<file path="config.mk">
export PLATFORM = asap7
export DESIGN_NAME = fifo_stream_reader_flat
export DESIGN_NICKNAME = d
export VERILOG_FILES = /design/src/rtl/fifo_rd_pkg.sv /design/src/rtl/fifo_stream_reader_if.sv /design/src/rtl/fifo_rd_skid_buf.sv /design/src/rtl/fifo_stream_reader.sv /design/src/flat_wrapper.sv
export SDC_FILE = /design/constraint.sdc
export NUM_CORES = 1
export LEC_CHECK = 0
export ABC_AREA = 1
export BUFFER_PORTS_ARGS = -buffer_cell BUFx2_ASAP7_75t_R
export CAP_MARGIN = 0
export CORE_ASPECT_RATIO = 1.5
export CORE_MARGIN = 1.5
export CORE_UTILIZATION = 51
export CORNER = BC
export DETAILED_ROUTE_END_ITERATION = 10
export PLACE_DENSITY = 0.76
export SKIP_LAST_GASP = 1
export SYNTH_ARGS = -nofsm -noshare
export SYNTH_HDL_FRONTEND = slang
export SYNTH_SLANG_ARGS = --single-unit
export TNS_END_PERCENT = 10
</file>
<file path="constraint.sdc">
# times in ps, capacitances in fF
create_clock -name CLK -period 310 [get_ports CLK]
set_input_delay 31 -clock CLK [delete_from_list [all_inputs] [get_ports CLK]]
set_output_delay 31 -clock CLK [all_outputs]
set_load 0.5 [all_outputs]
</file>
<file path="src/rtl/fifo_rd_pkg.sv">
// fifo_rd_pkg: shared sizes, types and pointer helper for the FIFO stream
// reader. The skid buffer holds three words: enough to cover the FIFO's
// one-cycle read latency while the read enable stays fully registered.
package fifo_rd_pkg;

   localparam int BUF_DEPTH = 3;
   localparam int PTR_W     = 2;
   localparam int OCC_W     = 2;

   typedef logic [PTR_W-1:0] ptr_t;
   typedef logic [OCC_W-1:0] occ_t;

   // Advance a buffer pointer, wrapping from the last entry back to 0.
   function automatic ptr_t ptr_inc(input ptr_t p);
      ptr_t nxt;
      if (p == ptr_t'(BUF_DEPTH - 1)) begin
         nxt = '0;
      end else begin
         nxt = p + ptr_t'(1);
      end
      return nxt;
   endfunction

endpackage

</file>
<file path="src/rtl/fifo_stream_reader_if.sv">
// fifo_stream_reader_if: valid/ready stream carrying FIFO words downstream.
// master drives valid/data, slave drives ready.
interface fifo_stream_reader_if #(
   parameter int BUS_WIDTH = 8
);
   logic                 M_VALID;
   logic                 M_READY;
   logic [BUS_WIDTH-1:0] M_DATA;

   modport master (output M_VALID, output M_DATA, input M_READY);
   modport slave  (input M_VALID, input M_DATA, output M_READY);
endinterface

</file>
<file path="src/rtl/fifo_rd_skid_buf.sv">
// fifo_rd_skid_buf: three-entry circular buffer that absorbs words returning
// from the FIFO. push/pop may coincide; flush empties it in one edge.
module fifo_rd_skid_buf
   import fifo_rd_pkg::*;
#(
   parameter int BUS_WIDTH = 8
) (
   input  logic                 CLK,
   input  logic                 RSTn,
   input  logic                 push,
   input  logic [BUS_WIDTH-1:0] push_data,
   input  logic                 pop,
   input  logic                 flush,
   output occ_t                 occ,
   output logic [BUS_WIDTH-1:0] head_data
);

   logic [BUS_WIDTH-1:0] mem [BUF_DEPTH];
   ptr_t                 head;
   ptr_t                 tail;

   // Pointer and occupancy bookkeeping; a flush drops everything buffered.
   always_ff @(posedge CLK or negedge RSTn) begin
      if (!RSTn) begin
         head <= '0;
         tail <= '0;
         occ  <= '0;
      end else if (flush) begin
         head <= '0;
         tail <= '0;
         occ  <= '0;
      end else begin
         if (push) tail <= ptr_inc(tail);
         if (pop)  head <= ptr_inc(head);
         case ({push, pop})
            2'b10:   occ <= occ + occ_t'(1);
            2'b01:   occ <= occ - occ_t'(1);
            default: occ <= occ;
         endcase
      end
   end

   // Word storage; cleared on reset so the stream data starts at zero.
   always_ff @(posedge CLK or negedge RSTn) begin
      if (!RSTn) begin
         for (int i = 0; i < BUF_DEPTH; i++) mem[i] <= '0;
      end else if (push && !flush) begin
         mem[tail] <= push_data;
      end
   end

   assign head_data = mem[head];

endmodule

</file>
<file path="src/rtl/fifo_stream_reader.sv">
// fifo_stream_reader: issues FIFO reads and presents the returned words as a
// valid/ready stream at full throughput. FIFO_RD_EN depends only on registered
// state and the FIFO flags, never on M_READY.
// Optional build macro: FIFO_RD_BEAT_CNT_EN adds the 16-bit BEAT_CNT output.
module fifo_stream_reader
   import fifo_rd_pkg::*;
#(
   parameter int BUS_WIDTH = 8
) (
   input  logic                 CLK,
   input  logic                 RSTn,
   input  logic                 FIFO_EMPTY,
   input  logic                 FIFO_FULL,
   input  logic                 FIFO_WR_EN,
   input  logic [BUS_WIDTH-1:0] FIFO_DATA,
   output logic                 FIFO_RD_EN,
   input  logic                 FLUSH,
   fifo_stream_reader_if.master m
`ifdef FIFO_RD_BEAT_CNT_EN
   ,
   output logic [15:0]          BEAT_CNT
`endif
);

   occ_t           occ;
   logic           inflight;
   logic [OCC_W:0] committed;
   logic           write_acc;
   logic           pop;

   assign write_acc = FIFO_WR_EN && !FIFO_FULL;
   assign committed = {1'b0, occ} + {{OCC_W{1'b0}}, inflight};
   assign pop       = m.M_VALID && m.M_READY;
   assign m.M_VALID = (occ != '0);

   // Read only when the word coming back is guaranteed a free buffer slot and
   // the FIFO will actually serve it (a colliding write wins arbitration).
   always_comb begin
      FIFO_RD_EN = RSTn && !FLUSH && !FIFO_EMPTY && !write_acc &&
                   (committed <= (OCC_W+1)'(BUF_DEPTH - 1));
   end

   // Every issued read is accepted, so the returning word is due next cycle.
   always_ff @(posedge CLK or negedge RSTn) begin
      if (!RSTn) begin
         inflight <= 1'b0;
      end else begin
         inflight <= FIFO_RD_EN;
      end
   end

   fifo_rd_skid_buf #(
      .BUS_WIDTH (BUS_WIDTH)
   ) u_skid (
      .CLK       (CLK),
      .RSTn      (RSTn),
      .push      (inflight),
      .push_data (FIFO_DATA),
      .pop       (pop),
      .flush     (FLUSH),
      .occ       (occ),
      .head_data (m.M_DATA)
   );

`ifdef FIFO_RD_BEAT_CNT_EN
   // Delivered-beat counter; wraps naturally and ignores FLUSH.
   always_ff @(posedge CLK or negedge RSTn) begin
      if (!RSTn) begin
         BEAT_CNT <= '0;
      end else if (pop) begin
         BEAT_CNT <= BEAT_CNT + 16'd1;
      end
   end
`endif

endmodule

</file>
<file path="src/flat_wrapper.sv">
// flat-port wrapper written by rule: the top's interface ports become plain ports
module fifo_stream_reader_flat import fifo_rd_pkg::*;
#(
   parameter int BUS_WIDTH = 8
)
  (CLK, RSTn, FIFO_EMPTY, FIFO_FULL, FIFO_WR_EN, FIFO_DATA, FIFO_RD_EN, FLUSH, m_M_VALID, m_M_DATA, m_M_READY);
  fifo_stream_reader_if #(.BUS_WIDTH(BUS_WIDTH)) m_i ();
  input  logic CLK;
  input  logic RSTn;
  input  logic FIFO_EMPTY;
  input  logic FIFO_FULL;
  input  logic FIFO_WR_EN;
  input  logic [BUS_WIDTH-1:0] FIFO_DATA;
  output logic FIFO_RD_EN;
  input  logic FLUSH;
  output wire logic [$bits(m_i.M_VALID)-1:0] m_M_VALID;
  output wire logic [$bits(m_i.M_DATA)-1:0] m_M_DATA;
  input wire logic [$bits(m_i.M_READY)-1:0] m_M_READY;
  assign m_M_VALID = m_i.M_VALID;
  assign m_M_DATA = m_i.M_DATA;
  assign m_i.M_READY = m_M_READY;
  fifo_stream_reader #(.BUS_WIDTH(BUS_WIDTH)) u_core (.CLK(CLK), .RSTn(RSTn), .FIFO_EMPTY(FIFO_EMPTY), .FIFO_FULL(FIFO_FULL), .FIFO_WR_EN(FIFO_WR_EN), .FIFO_DATA(FIFO_DATA), .FIFO_RD_EN(FIFO_RD_EN), .FLUSH(FLUSH), .m(m_i));
endmodule
</file>
=== After elaboration in Yosys (flattened, before gate mapping) ===
Index checks and enable logic that the tools add are counted.

* Register bits: 31
* Input bits: 15
* Output and inout bits: 10
* Word-level logic and storage cells: 52

* Add/subtract/negate cells: 5
* Order comparisons: 4
* Equality and inequality tests: 4
* Muxes and demuxes: 14
* Bitwise logic cells: 2
* Reduce and logical (&&, ||, !) cells: 16

{| class="wikitable"
|+ Operators by type and width
! kind !! count
|-
| $bwmux W24 || 1
|-
| $mux W8 || 3
|-
| $bmux W8 S2 || 1
|-
| $demux W8 S2 || 1
|-
| $mux W2 || 7
|-
| $logic_and A1 B1 Y1 || 8
|-
| $add A2 B1 Y2 const B || 3
|-
| $eq A2 B2 Y1 const B || 3
|-
| $ge A3 B3 Y1 const B || 2
|-
| $not A2 Y3 || 2
|-
| $reduce_bool A2 Y1 || 3
|-
| $logic_not A1 Y1 || 4
|-
| $pmux W2 S2 || 1
|-
| $add A2 B1 Y3 || 1
|-
| $le A3 B2 Y1 const B || 1
|-
| $lt A3 B1 Y1 const B || 1
|-
| $reduce_bool A3 Y1 || 1
|-
| $eq A2 B1 Y1 const B || 1
|-
| $sub A2 B1 Y2 const B || 1
|}

=== Logic depth before layout (Yosys ltp) ===
Gate-level depths: netlist (run 1).

* Depth after elaboration: 6
* Mapped depth: 6
* Depth with buffers taken out: 6

=== Hierarchy ===
A second synthesis (run 1) with hierarchy kept.

* Cell total of the unflattened synthesis: 175
* Area total of the unflattened synthesis: 25.719 µm²

{| class="wikitable"
|+ Modules (own cells, without submodules)
! module !! instances !! cells each !! area an instance (µm²) !! sequential area each (µm²)
|-
| fifo_rd_skid_buf || 1 || 161 || 24.188 || 11.372
|-
| fifo_stream_reader || 1 || 14 || 1.531 || 0.379
|}

=== Worst setup path before layout (run 1) ===
Ideal clock, no wire load.

* Path kind: register to register
* Start point: register u_core.inflight
* End point: register u_core.u_skid.mem[14] (netlist bit)
* Library setup time: 5.2 ps
* Arrival: 145.4 ps
* Required time: 304.8 ps
* Slack: 159.4 ps
* Stages on the path, launching flop included: 7
* Period minus slack after synthesis: 150.6 ps
* Path through: DFFASRHQNx1 > NOR2x2 > AND3x1 > BUFx6f > BUFx12f > NOR2x1 > AO21x2

* Word-level cells in the longest chain between the ends: 1

{| class="wikitable"
|+ RTL lines
! element !! line !! RTL
|-
| from (decl) || fifo_stream_reader.sv:26 || <nowiki>logic inflight;</nowiki>
|-
| from (signal assigned) || fifo_stream_reader.sv:46 || <nowiki>inflight <= 1'b0;</nowiki>
|-
| from (signal assigned) || fifo_stream_reader.sv:48 || <nowiki>inflight <= FIFO_RD_EN;</nowiki>
|-
| $logic_and A1 B1 Y1 || fifo_rd_skid_buf.sv:47 || <nowiki>end else if (push && !flush) begin</nowiki>
|-
| to (signal, indexed assignment) || fifo_rd_skid_buf.sv:48 || <nowiki>mem[tail] <= push_data;</nowiki>
|-
| to (decl) || fifo_rd_skid_buf.sv:18 || <nowiki>logic [BUS_WIDTH-1:0] mem [BUF_DEPTH];</nowiki>
|}

No other way between the ends.
A chain may end at the register's enable or synchronous reset.

=== Worst setup path after layout (run 1) ===
* Start point: register u_core.u_skid.head[1]
* End point: output port m_M_DATA[1]

* Word-level cells in the longest chain between the ends: 4

{| class="wikitable"
|+ RTL lines
! element !! line !! RTL
|-
| from (decl) || fifo_rd_skid_buf.sv:19 || <nowiki>ptr_t head;</nowiki>
|-
| from (signal assigned) || fifo_rd_skid_buf.sv:34 || <nowiki>if (pop) head <= ptr_inc(head);</nowiki>
|-
| $not A2 Y3 (implied by the code) || fifo_rd_skid_buf.sv:52 || <nowiki>assign head_data = mem[head];</nowiki>
|-
| $bmux W8 S2 || fifo_rd_skid_buf.sv:52 ||
|-
| $mux W8 (implied by the code) (2 in a row) || fifo_rd_skid_buf.sv:52 ||
|-
| to (decl) || flat_wrapper.sv:17 || <nowiki>output wire logic [$bits(m_i.M_DATA)-1:0] m_M_DATA;</nowiki>
|}

No other way between the ends. The select of a mux whose other input is x is not followed.

==> results.json, run 1 <==
{
  "run_status": "completed",
  "postCtsSetupRepairBufs": 0,
  "syn_avg_cell_area_sq_um": 0.1444,
  "hold_viol": 0,
  "synthCells": 166,
  "cts-resized-gates": 0,
  "coreArea_sq_um": 45.05,
  "grt_pass1_vias": 1523,
  "totalWireLength_microns": 404,
  "die_area_sq_um": 97.97,
  "io_buffers": 24,
  "fin_skew_ps": 2.517,
  "grt_overflow": 0,
  "clock-sinks": 31,
  "crit_type": "reg -> out",
  "dp_hpwl_microns": 296.6,
  "clk_latency_ps": 37,
  "wl_per_cell_microns": 1.433,
  "fin_crit_sh_pct": 71.79,
  "vias": 1560,
  "io_pins": 25,
  "grt_pass1_wl_microns": 686,
  "yosysWarnings": 1,
  "worstMarginPinSlew_ps": 108.8,
  "cts_root_buf": "BUFx2",
  "final_util_pct": 63.59,
  "drtPass1Iterations": 3,
  "layout-drive-gt1-share_pct": 18.92,
  "cts_buffers": 5,
  "vdd_drop_max_mv": 7.052,
  "setup_viol": 0,
  "r2r_slack_ps": 126,
  "clock_path_buffers": 2,
  "fp.dieW_microns": 8.597,
  "gp_congestion": 0.5318,
  "htree_levels": 2,
  "fillCellCount": 258,
  "crit_required_ps": 279,
  "place_ws_ps": 129.9,
  "synth.distinct_cells": 19,
  "grt_usage_pct": 5.422,
  "rows": 30,
  "drt-vias-per-instance": 5.532,
  "grt_max_degree": 32,
  "worstPathArrival_ps": 192,
  "slew_headroom_pct": 66.01,
  "min_period_ps": 222.5,
  "powerDensity_nw_per_um2": 15550,
  "drt_iter0_markers": 41,
  "power.leakage_uw": 0.01365,
  "cts.reportedPaths.clkPinSlew_ps": 23,
  "crit_path_max_fanout": 12,
  "antenna_cells": 0,
  "slew_violations": 0,
  "syn_area_sq_um": 23.97,
  "synthToLayoutAreaGrowth_pct": 19.52,
  "cp-start-kind": "flip-flop",
  "hp-class": "in -> reg",
  "ant_nets": 0,
  "fmax_mhz": 4494,
  "cp-end-kind": "output port",
  "yosysSeqAreaShare_pct": 49.03,
  "cts_tree": "done",
  "cts.hold.buffers_added": 0,
  "setup_ws_ps": 87.46,
  "die_h_microns": 11.40,
  "start_util_pct": 53.21,
  "max-cap-violations": 0,
  "nNetsFinal": 236,
  "rsz0062_at_grt": "no",
  "drcViolationCount": 0,
  "tns_ps": 0,
  "synth-seq-cells": 31
}
## through the flow
| step | power, uW | instances | hold WS [ps] | cell area (sq um) |
|---|---|---|---|---|
| floorplan | 273.9 | 196 | 14.10 | 25.28 |
| global placement | 311.7 | 274 | 48.61 | 27.59 |
| detailed placement | 312.3 | 274 | 48.75 | 27.59 |
| CTS | 448.5 | 282 | 5.842 | 28.65 |
| global route | 460.9 | 282 | 3.948 | 28.65 |
| finish | 445.5 | 282 | 6.051 | 28.65 |
## area by class of cell
class | count | area, sq um | share of cell area, %
flip-flops and latches | 31 | 11.75 | 41.02
multi-input cells | 108 | 10.00 | 34.91
repair buffers | 26 | 1.925 | 6.718
well taps | 60 | 1.750 | 6.107
tie cells | 31 | 1.356 | 4.733
clock buffers | 8 | 1.064 | 3.715
inverters | 18 | 0.8019 | 2.799
## final timing paths
kind | startpoint | end | cells after the start
max | u_core.u_skid.head[1] | m_M_DATA[1] | 3
min | FIFO_DATA[2] | u_core.u_skid.mem[18] | 2
max reg2reg | u_core.inflight | u_core.u_skid.mem[22] | 3
min reg2reg | u_core.u_skid.mem[3] | u_core.u_skid.mem[3] | 2
max in group asynchronous | RSTn | u_core.u_skid.mem[1] | 2
min in group asynchronous | RSTn | u_core.u_skid.mem[7] | 2
## layout by cell type (no fill, tap or decap)
cell and instances:
AO21x1 25, INVx2 1, AND3x1 7, BUFx3 2, BUFx12 3, AOI21x1 2
DFFASRHQNx1 31, INVx1 17, AO32x1 8, BUFx2 29, NOR2x1 31, AND2x2 2
NOR2x2 1, AO21x2 4, NAND2x1 24, OAI21x1 2, TIEHIx1 31, AND4x1 1
NAND3x1 1
## cell usage after synthesis
master       instances  area share, %
AND2x2               2           0.73
BUFx6f               3            1.8
NOR2x1              31             11
OAI21x1              2           0.97
NAND3x1              1           0.67
AOI21x1              2           0.97
INVx1               17            3.1
BUFx12f              3            3.3
AND4x1               1           0.43
NAND2x1             24            8.8
AO32x1               8            3.9
DFFASRHQNx1         31             49
NOR2x2               1           0.61
BUFx2                2           0.61
AO21x2               4            1.7
INVx2                1           0.24
AO21x1              25            9.1
TIEHIx1              1           0.18
AND3x1               7            2.6
## flip-flops by register name, indices dropped and copies added, names as in the netlist
signal,flops
u_core.u_skid.tail,2
u_core.u_skid.occ,2
u_core.inflight,1
u_core.u_skid.head,2
u_core.u_skid.mem,24
## kinds of logic (layout without fill, tap and decap cells)
logic type	Yosys count	in the layout	share of synthesized area, %
AND/OR/NAND/NOR	67	67	25.06
AO/OA/AOI/OAI	41	41	16.67
flip-flops	31	31	49.03
buffers and inverters	26	52	9.063
other	1	31	0.1825
## critical path: stages (launching register included)
cell	delay [ps]
DFFASRHQNx1	72
NOR2x1	34
AO32x1	32
BUFx2	14
## report_power, final
part           switching (uW)  total, uW  internal [uW]
Combinational            60.3        129           68.3
Sequential               22.2        179            157
Clock                    51.4        138           86.6
## metal layers
layer,wire (microns),track usage [%],up-vias
M1,-,-,616
M2,137,10.23,840
M3,210,11.74,87
M4,38,2.073,17
M5,17,2.273,0
M6,0,0,0
M7,0,0,-
No activity file was read; power rests on OpenSTA's default activity.
==> inputs of run 2 (changes only) <==
==> constraint.sdc (replaced) <==
# times in ps, capacitances in fF
create_clock -name CLK -period 230 [get_ports CLK]
set_input_delay 23 -clock CLK [delete_from_list [all_inputs] [get_ports CLK]]
set_output_delay 23 -clock CLK [all_outputs]
set_load 0.5 [all_outputs]
==> run 2 against run 1 <==
Worst hold slack worse by 3.4 ps. Final cell count grew 3.2%. Design area increased by 1.2%. Via count is 3.8% higher. Clock power barely moved. Utilization increased by 0.78 points. Routed wire length rose by 5.9%. Global-route usage grew 0.36 points. Clock-buffer cell count stayed put.
==> results.json, run 2 (same netlist as run 1, synthesis figures left out) <==
{
  "cts.reportedPaths.clkPinSlew_ps": 21,
  "io_pins": 25,
  "crit_path_max_fanout": 10,
  "power_uw": 557.6,
  "totalWireLength_microns": 428,
  "rsz0062_at_grt": "no",
  "drcViolationCount": 0,
  "cts_root_buf": "BUFx2",
  "dp_hpwl_microns": 310.4,
  "cpPeakStageDelay_ps": 48,
  "placed_cell_area_sq_um": 27.67,
  "grt_pass1_wl_microns": 725,
  "grt_pass1_vias": 1646,
  "largest_reg_flops": 24,
  "cp-end-kind": "output port",
  "power.leakage_uw": 0.01375,
  "worstMarginPinSlew_ps": 110.3,
  "coreArea_sq_um": 45.05,
  "slew_headroom_pct": 65.53,
  "io_buffers": 24,
  "hold_slack_ps": 2.604,
  "antenna_cells": 0,
  "dr_wl_m4_microns": 31,
  "grt_max_degree": 32,
  "htree_levels": 2,
  "hold_viol": 0,
  "cts-resized-gates": 0,
  "cp-start-kind": "flip-flop",
  "hp-class": "in -> reg",
  "crit_required_ps": 207,
  "start_util_pct": 53.21,
  "vdd_drop_max_mv": 8.814,
  "drtPass1Iterations": 3,
  "fin_skew_ps": 2.505,
  "wirelength_m2_microns": 150,
  "wl_per_cell_microns": 1.471,
  "grt_overflow": 0,
  "drt-vias-per-instance": 5.567,
  "min_period_ps": 209.8,
  "run_status": "completed",
  "vias": 1620,
  "wl_m3_microns": 228,
  "slew_violations": 0,
  "postCtsSetupRepairBufs": 0,
  "layout-drive-gt1-share_pct": 22.08,
  "clock_path_buffers": 2,
  "fmax_mhz": 4767,
  "final_common_cell": "BUFx2",
  "cts.hold.buffers_added": 8,
  "nNetsFinal": 245,
  "drt_iter0_markers": 14,
  "fp.dieW_microns": 8.597,
  "cts_buffers": 5,
  "cts_tree": "done",
  "layout_common_cells": "39 x BUFx2, 31 x NOR2x1, 31 x DFFASRHQNx1, 31 x TIEHIx1, 25 x AO21x1",
  "clock-sinks": 31,
  "worstPathArrival_ps": 187,
  "cp_top_family": "flip-flops",
  "synthToLayoutAreaGrowth_pct": 20.98,
  "rows": 30,
  "crit_type": "reg -> out",
  "cp_cell_sequence": "INVx2, NOR2x1, AO32x1, BUFx2",
  "die_area_sq_um": 97.97,
  "setup_viol": 0,
  "fin_crit_sh_pct": 91.20,
  "critPathBufInv": 2,
  "powerDensity_nw_per_um2": 19230,
  "tns_ps": 0,
  "top_register": "u_core.u_skid.mem",
  "post-route-cell-area_sq_um": 29.00,
  "ant_nets": 0,
  "max-cap-violations": 0,
  "die_h_microns": 11.40,
  "grt_usage_pct": 5.779,
  "gp_congestion": 0.5248,
  "cpMaxStageDelayCell": "DFFASRHQNx1",
  "routed.top_layer": "M5",
  "clk_latency_ps": 36
}
## run 2: cell types whose count changed in the layout (fill, tap and decap cells not counted)
| cell | previous run | this run |
|---|---|---|
| BUFx12 | 3 | 1 |
| BUFx3 | 2 | 3 |
| BUFx2 | 29 | 39 |
## run 2: area by class of cell
| type | count | area [sq um] |
|---|---|---|
| Tie cell | 31 | 1.356 |
| Tap cell | 60 | 1.750 |
| Fill cell | 248 | 16.05 |
| Timing Repair Buffer | 35 | 2.595 |
| Multi-Input combinational cell | 108 | 10.00 |
| Sequential cell | 31 | 11.75 |
| Inverter | 18 | 0.8019 |
| Clock buffer | 8 | 0.7436 |
## run 2: worst paths after layout
kind	start	end	slack, ps	cells after the start
max	u_core.u_skid.head[0]	m_M_DATA[1]	20	4
min	FIFO_WR_EN	u_core.inflight	3	3
max reg2reg	u_core.inflight	u_core.u_skid.mem[14]	48	3
min reg2reg	u_core.u_skid.mem[7]	u_core.u_skid.mem[7]	53	2
max in group asynchronous	RSTn	u_core.u_skid.occ[0]	204	2
min in group asynchronous	RSTn	u_core.u_skid.mem[22]	7	2
## run 2: tightest hold or removal path: cells and delay by family
kind	cells	cell delay, ps
buffers and inverters	1	10
and+or+nand+nor	2	19
## run 2: power by group
group	switching, uW	total [uW]	internal [uW]
sequential	26.3	238	211
combinational	88.2	184	95.6
clock	66.7	136	69.4
## run 2: stage by stage
step           cells  worst slack, ps  utilization (%)
4_1_cts          291            18.67            64.37
3_3_place_gp     275            54.33            61.42
2_1_floorplan    196            79.36                -
5_1_grt          291            12.68            64.37
6_report         291            20.23            64.37
3_5_place_dp     275            52.59            61.42
## run 2: metal layers
metal	GRT usage, %	vias to the layer above
M2	10.25	898
M3	12.99	72
M5	2.358	0
M1	-	634
M6	0	0
M7	0	-
M4	2.358	16
==> inputs of run 3 (changes only) <==
--- a/config.mk
+++ b/config.mk
@@ -9,12 +9,12 @@
 export BUFFER_PORTS_ARGS = -buffer_cell BUFx2_ASAP7_75t_R
 export CAP_MARGIN = 0
 export CORE_ASPECT_RATIO = 1.5
-export CORE_MARGIN = 1.5
+export CORE_MARGIN = 1
 export CORE_UTILIZATION = 51
 export CORNER = BC
+export CTS_BUF_LIST = BUFx2_ASAP7_75t_R
 export DETAILED_ROUTE_END_ITERATION = 10
 export PLACE_DENSITY = 0.76
-export SKIP_LAST_GASP = 1
 export SYNTH_ARGS = -nofsm -noshare
 export SYNTH_HDL_FRONTEND = slang
 export SYNTH_SLANG_ARGS = --single-unit
==> run 3 against run 2 <==
Largest cell class unchanged. Non-clock buffer count increased by 1. Highest routed layer unchanged. Clock skew up 0.26 ps. Critical endpoint unchanged. Design area decreased by 0.35%. Final cell count is 0.34% higher. Sequential cell count is the same.
==> results.json, run 3 (same netlist as run 1, synthesis figures left out) <==
{
  "power.leakage_uw": 0.01364,
  "worstMarginPinSlew_ps": 104.6,
  "hold_viol": 0,
  "grt_pass1_wl_microns": 694,
  "min_from": "FIFO_WR_EN",
  "grt_overflow": 0,
  "reg2reg_from": "u_core.inflight",
  "clock-sinks": 31,
  "drcViolationCount": 0,
  "powerDensity_nw_per_um2": 18160,
  "io_pins": 25,
  "rows": 30,
  "grt_pass1_vias": 1607,
  "crit_type": "reg -> out",
  "place_inst": 276,
  "vdd_drop_max_mv": 6.040,
  "layout_common_cells": "38 x BUFx2, 31 x NOR2x1, 31 x DFFASRHQNx1, 31 x TIEHIx1, 25 x AO21x1",
  "antenna_cells": 0,
  "start_util_pct": 53.21,
  "die_area_sq_um": 78.98,
  "max-cap-violations": 0,
  "cp-start-kind": "flip-flop",
  "cts_buffers": 5,
  "hold_end": "u_core.inflight",
  "htree_levels": 2,
  "dp_hpwl_microns": 307.2,
  "run_status": "completed",
  "cpMaxStageDelayCell": "DFFASRHQNx1",
  "clk_latency_ps": 36,
  "coreArea_sq_um": 45.05,
  "cpPeakStageDelay_ps": 48,
  "drtPass1Iterations": 2,
  "worstPathArrival_ps": 186,
  "rr_worst_depth": 3,
  "cp_cell_sequence": "INVx2, NOR2x1, AO32x1, BUFx2",
  "fin_crit_sh_pct": 90.73,
  "drt-vias-per-instance": 5.503,
  "nNetsFinal": 246,
  "synthToLayoutAreaGrowth_pct": 20.56,
  "ant_nets": 0,
  "cts_root_buf": "BUFx2",
  "hp-class": "in -> reg",
  "layout-drive-gt1-share_pct": 22.41,
  "clock_path_buffers": 2,
  "vias": 1607,
  "cp-end-kind": "output port",
  "postCtsSetupRepairBufs": 0,
  "rsz0062_at_grt": "no",
  "fin_skew_ps": 2.761,
  "crit_path_max_fanout": 10,
  "power_uw": 524.9,
  "crit_required_ps": 207,
  "gp_congestion": 0.5194,
  "post-route-cell-area_sq_um": 28.90,
  "die_h_microns": 10.40,
  "fmax_mhz": 4792,
  "whs_path_depth": 3,
  "setup_viol": 0,
  "drt_iter0_markers": 16,
  "grt_max_degree": 32,
  "io_buffers": 24,
  "wl_per_cell_microns": 1.432,
  "cts.reportedPaths.clkPinSlew_ps": 21,
  "slew_violations": 0,
  "fp.dieW_microns": 7.597,
  "tns_ps": 0,
  "r2r_slack_ps": 50,
  "final_util_pct": 64.14,
  "min_period_ps": 208.7,
  "r2r_end": "u_core.u_skid.mem[14]",
  "placed_cell_area_sq_um": 27.76,
  "top_register": "u_core.u_skid.mem",
  "layout.cells.non_filler": 292,
  "grt_usage_pct": 6.837,
  "final_common_cell": "BUFx2",
  "slew_headroom_pct": 67.32,
  "largest_reg_flops": 24,
  "cts_tree": "done",
  "totalWireLength_microns": 418
}
-- run 3: cell count changes in the layout (fill, tap and decap cells not counted), sizes merged --
cell | before | now
INV | 18 | 20
BUF | 43 | 42
-- run 3: how the worst max path moves through the flow --
stage,startpoint,to,slack [ps],cells after the start
2_1_floorplan,u_core.inflight,u_core.u_skid.mem[14],79,6
3_3_place_gp,u_core.inflight,u_core.u_skid.mem[14],57,3
3_5_place_dp,u_core.inflight,u_core.u_skid.mem[14],55,3
4_1_cts,u_core.u_skid.head[0],m_M_DATA[7],22,4
5_1_grt,u_core.u_skid.head[0],m_M_DATA[7],15,4
6_report,u_core.u_skid.head[0],m_M_DATA[1],21,4
-- run 3: layout make-up --
cell class / count / area (sq um)
clock buffer: 6 / 0.4374
clock inverter: 2 / 0.1166
fill: 276 / 16.15
inverter: 18 / 0.8019
multi-input combinational: 108 / 10.00
sequential: 31 / 11.75
tap: 60 / 1.750
tie: 31 / 1.356
timing repair buffer: 36 / 2.683
-- run 3: report_power, final --
| group | internal, uW | total, uW | switching, uW |
|---|---|---|---|
| combinational | 95.7 | 182 | 86.1 |
| sequential | 211 | 239 | 27.3 |
| clock | 37.5 | 104 | 66.7 |
| total | 345 | 525 | 180 |
-- run 3: through the flow --
step / hold WS [ps] / worst slack [ps]
floorplan: 6.097 / 79.36
global placement: 40.96 / 56.89
detailed placement: 40.79 / 54.64
CTS: 0.05603 / 22.29
global route: 0.9877 / 14.94
finish: 2.915 / 21.32
-- run 3: critical path: cells and delay by family (launching register included) --
kind,cells,cell delay [ps]
compound gates,1,31
buf+inv,2,39
flops,1,48
simple gates,1,29
-- run 3: repair_timing --
action / CTS / global route
hold endpoints to repair: 17 / 3
gates resized for setup: 0 / 0
hold buffers: 7 / 1
-- run 3: metal layers --
metal / up-vias / wire [microns] / track usage (%) / share of wire, %
M1: 636 / - / - / -
M2: 878 / 135 / 13.21 / 32
M3: 72 / 231 / 14.84 / 55
M4: 21 / 34 / 2.336 / 8.1
M5: 0 / 16 / 2.829 / 3.8
M6: 0 / 0 / 0 / 0
M7: - / 0 / 0 / 0
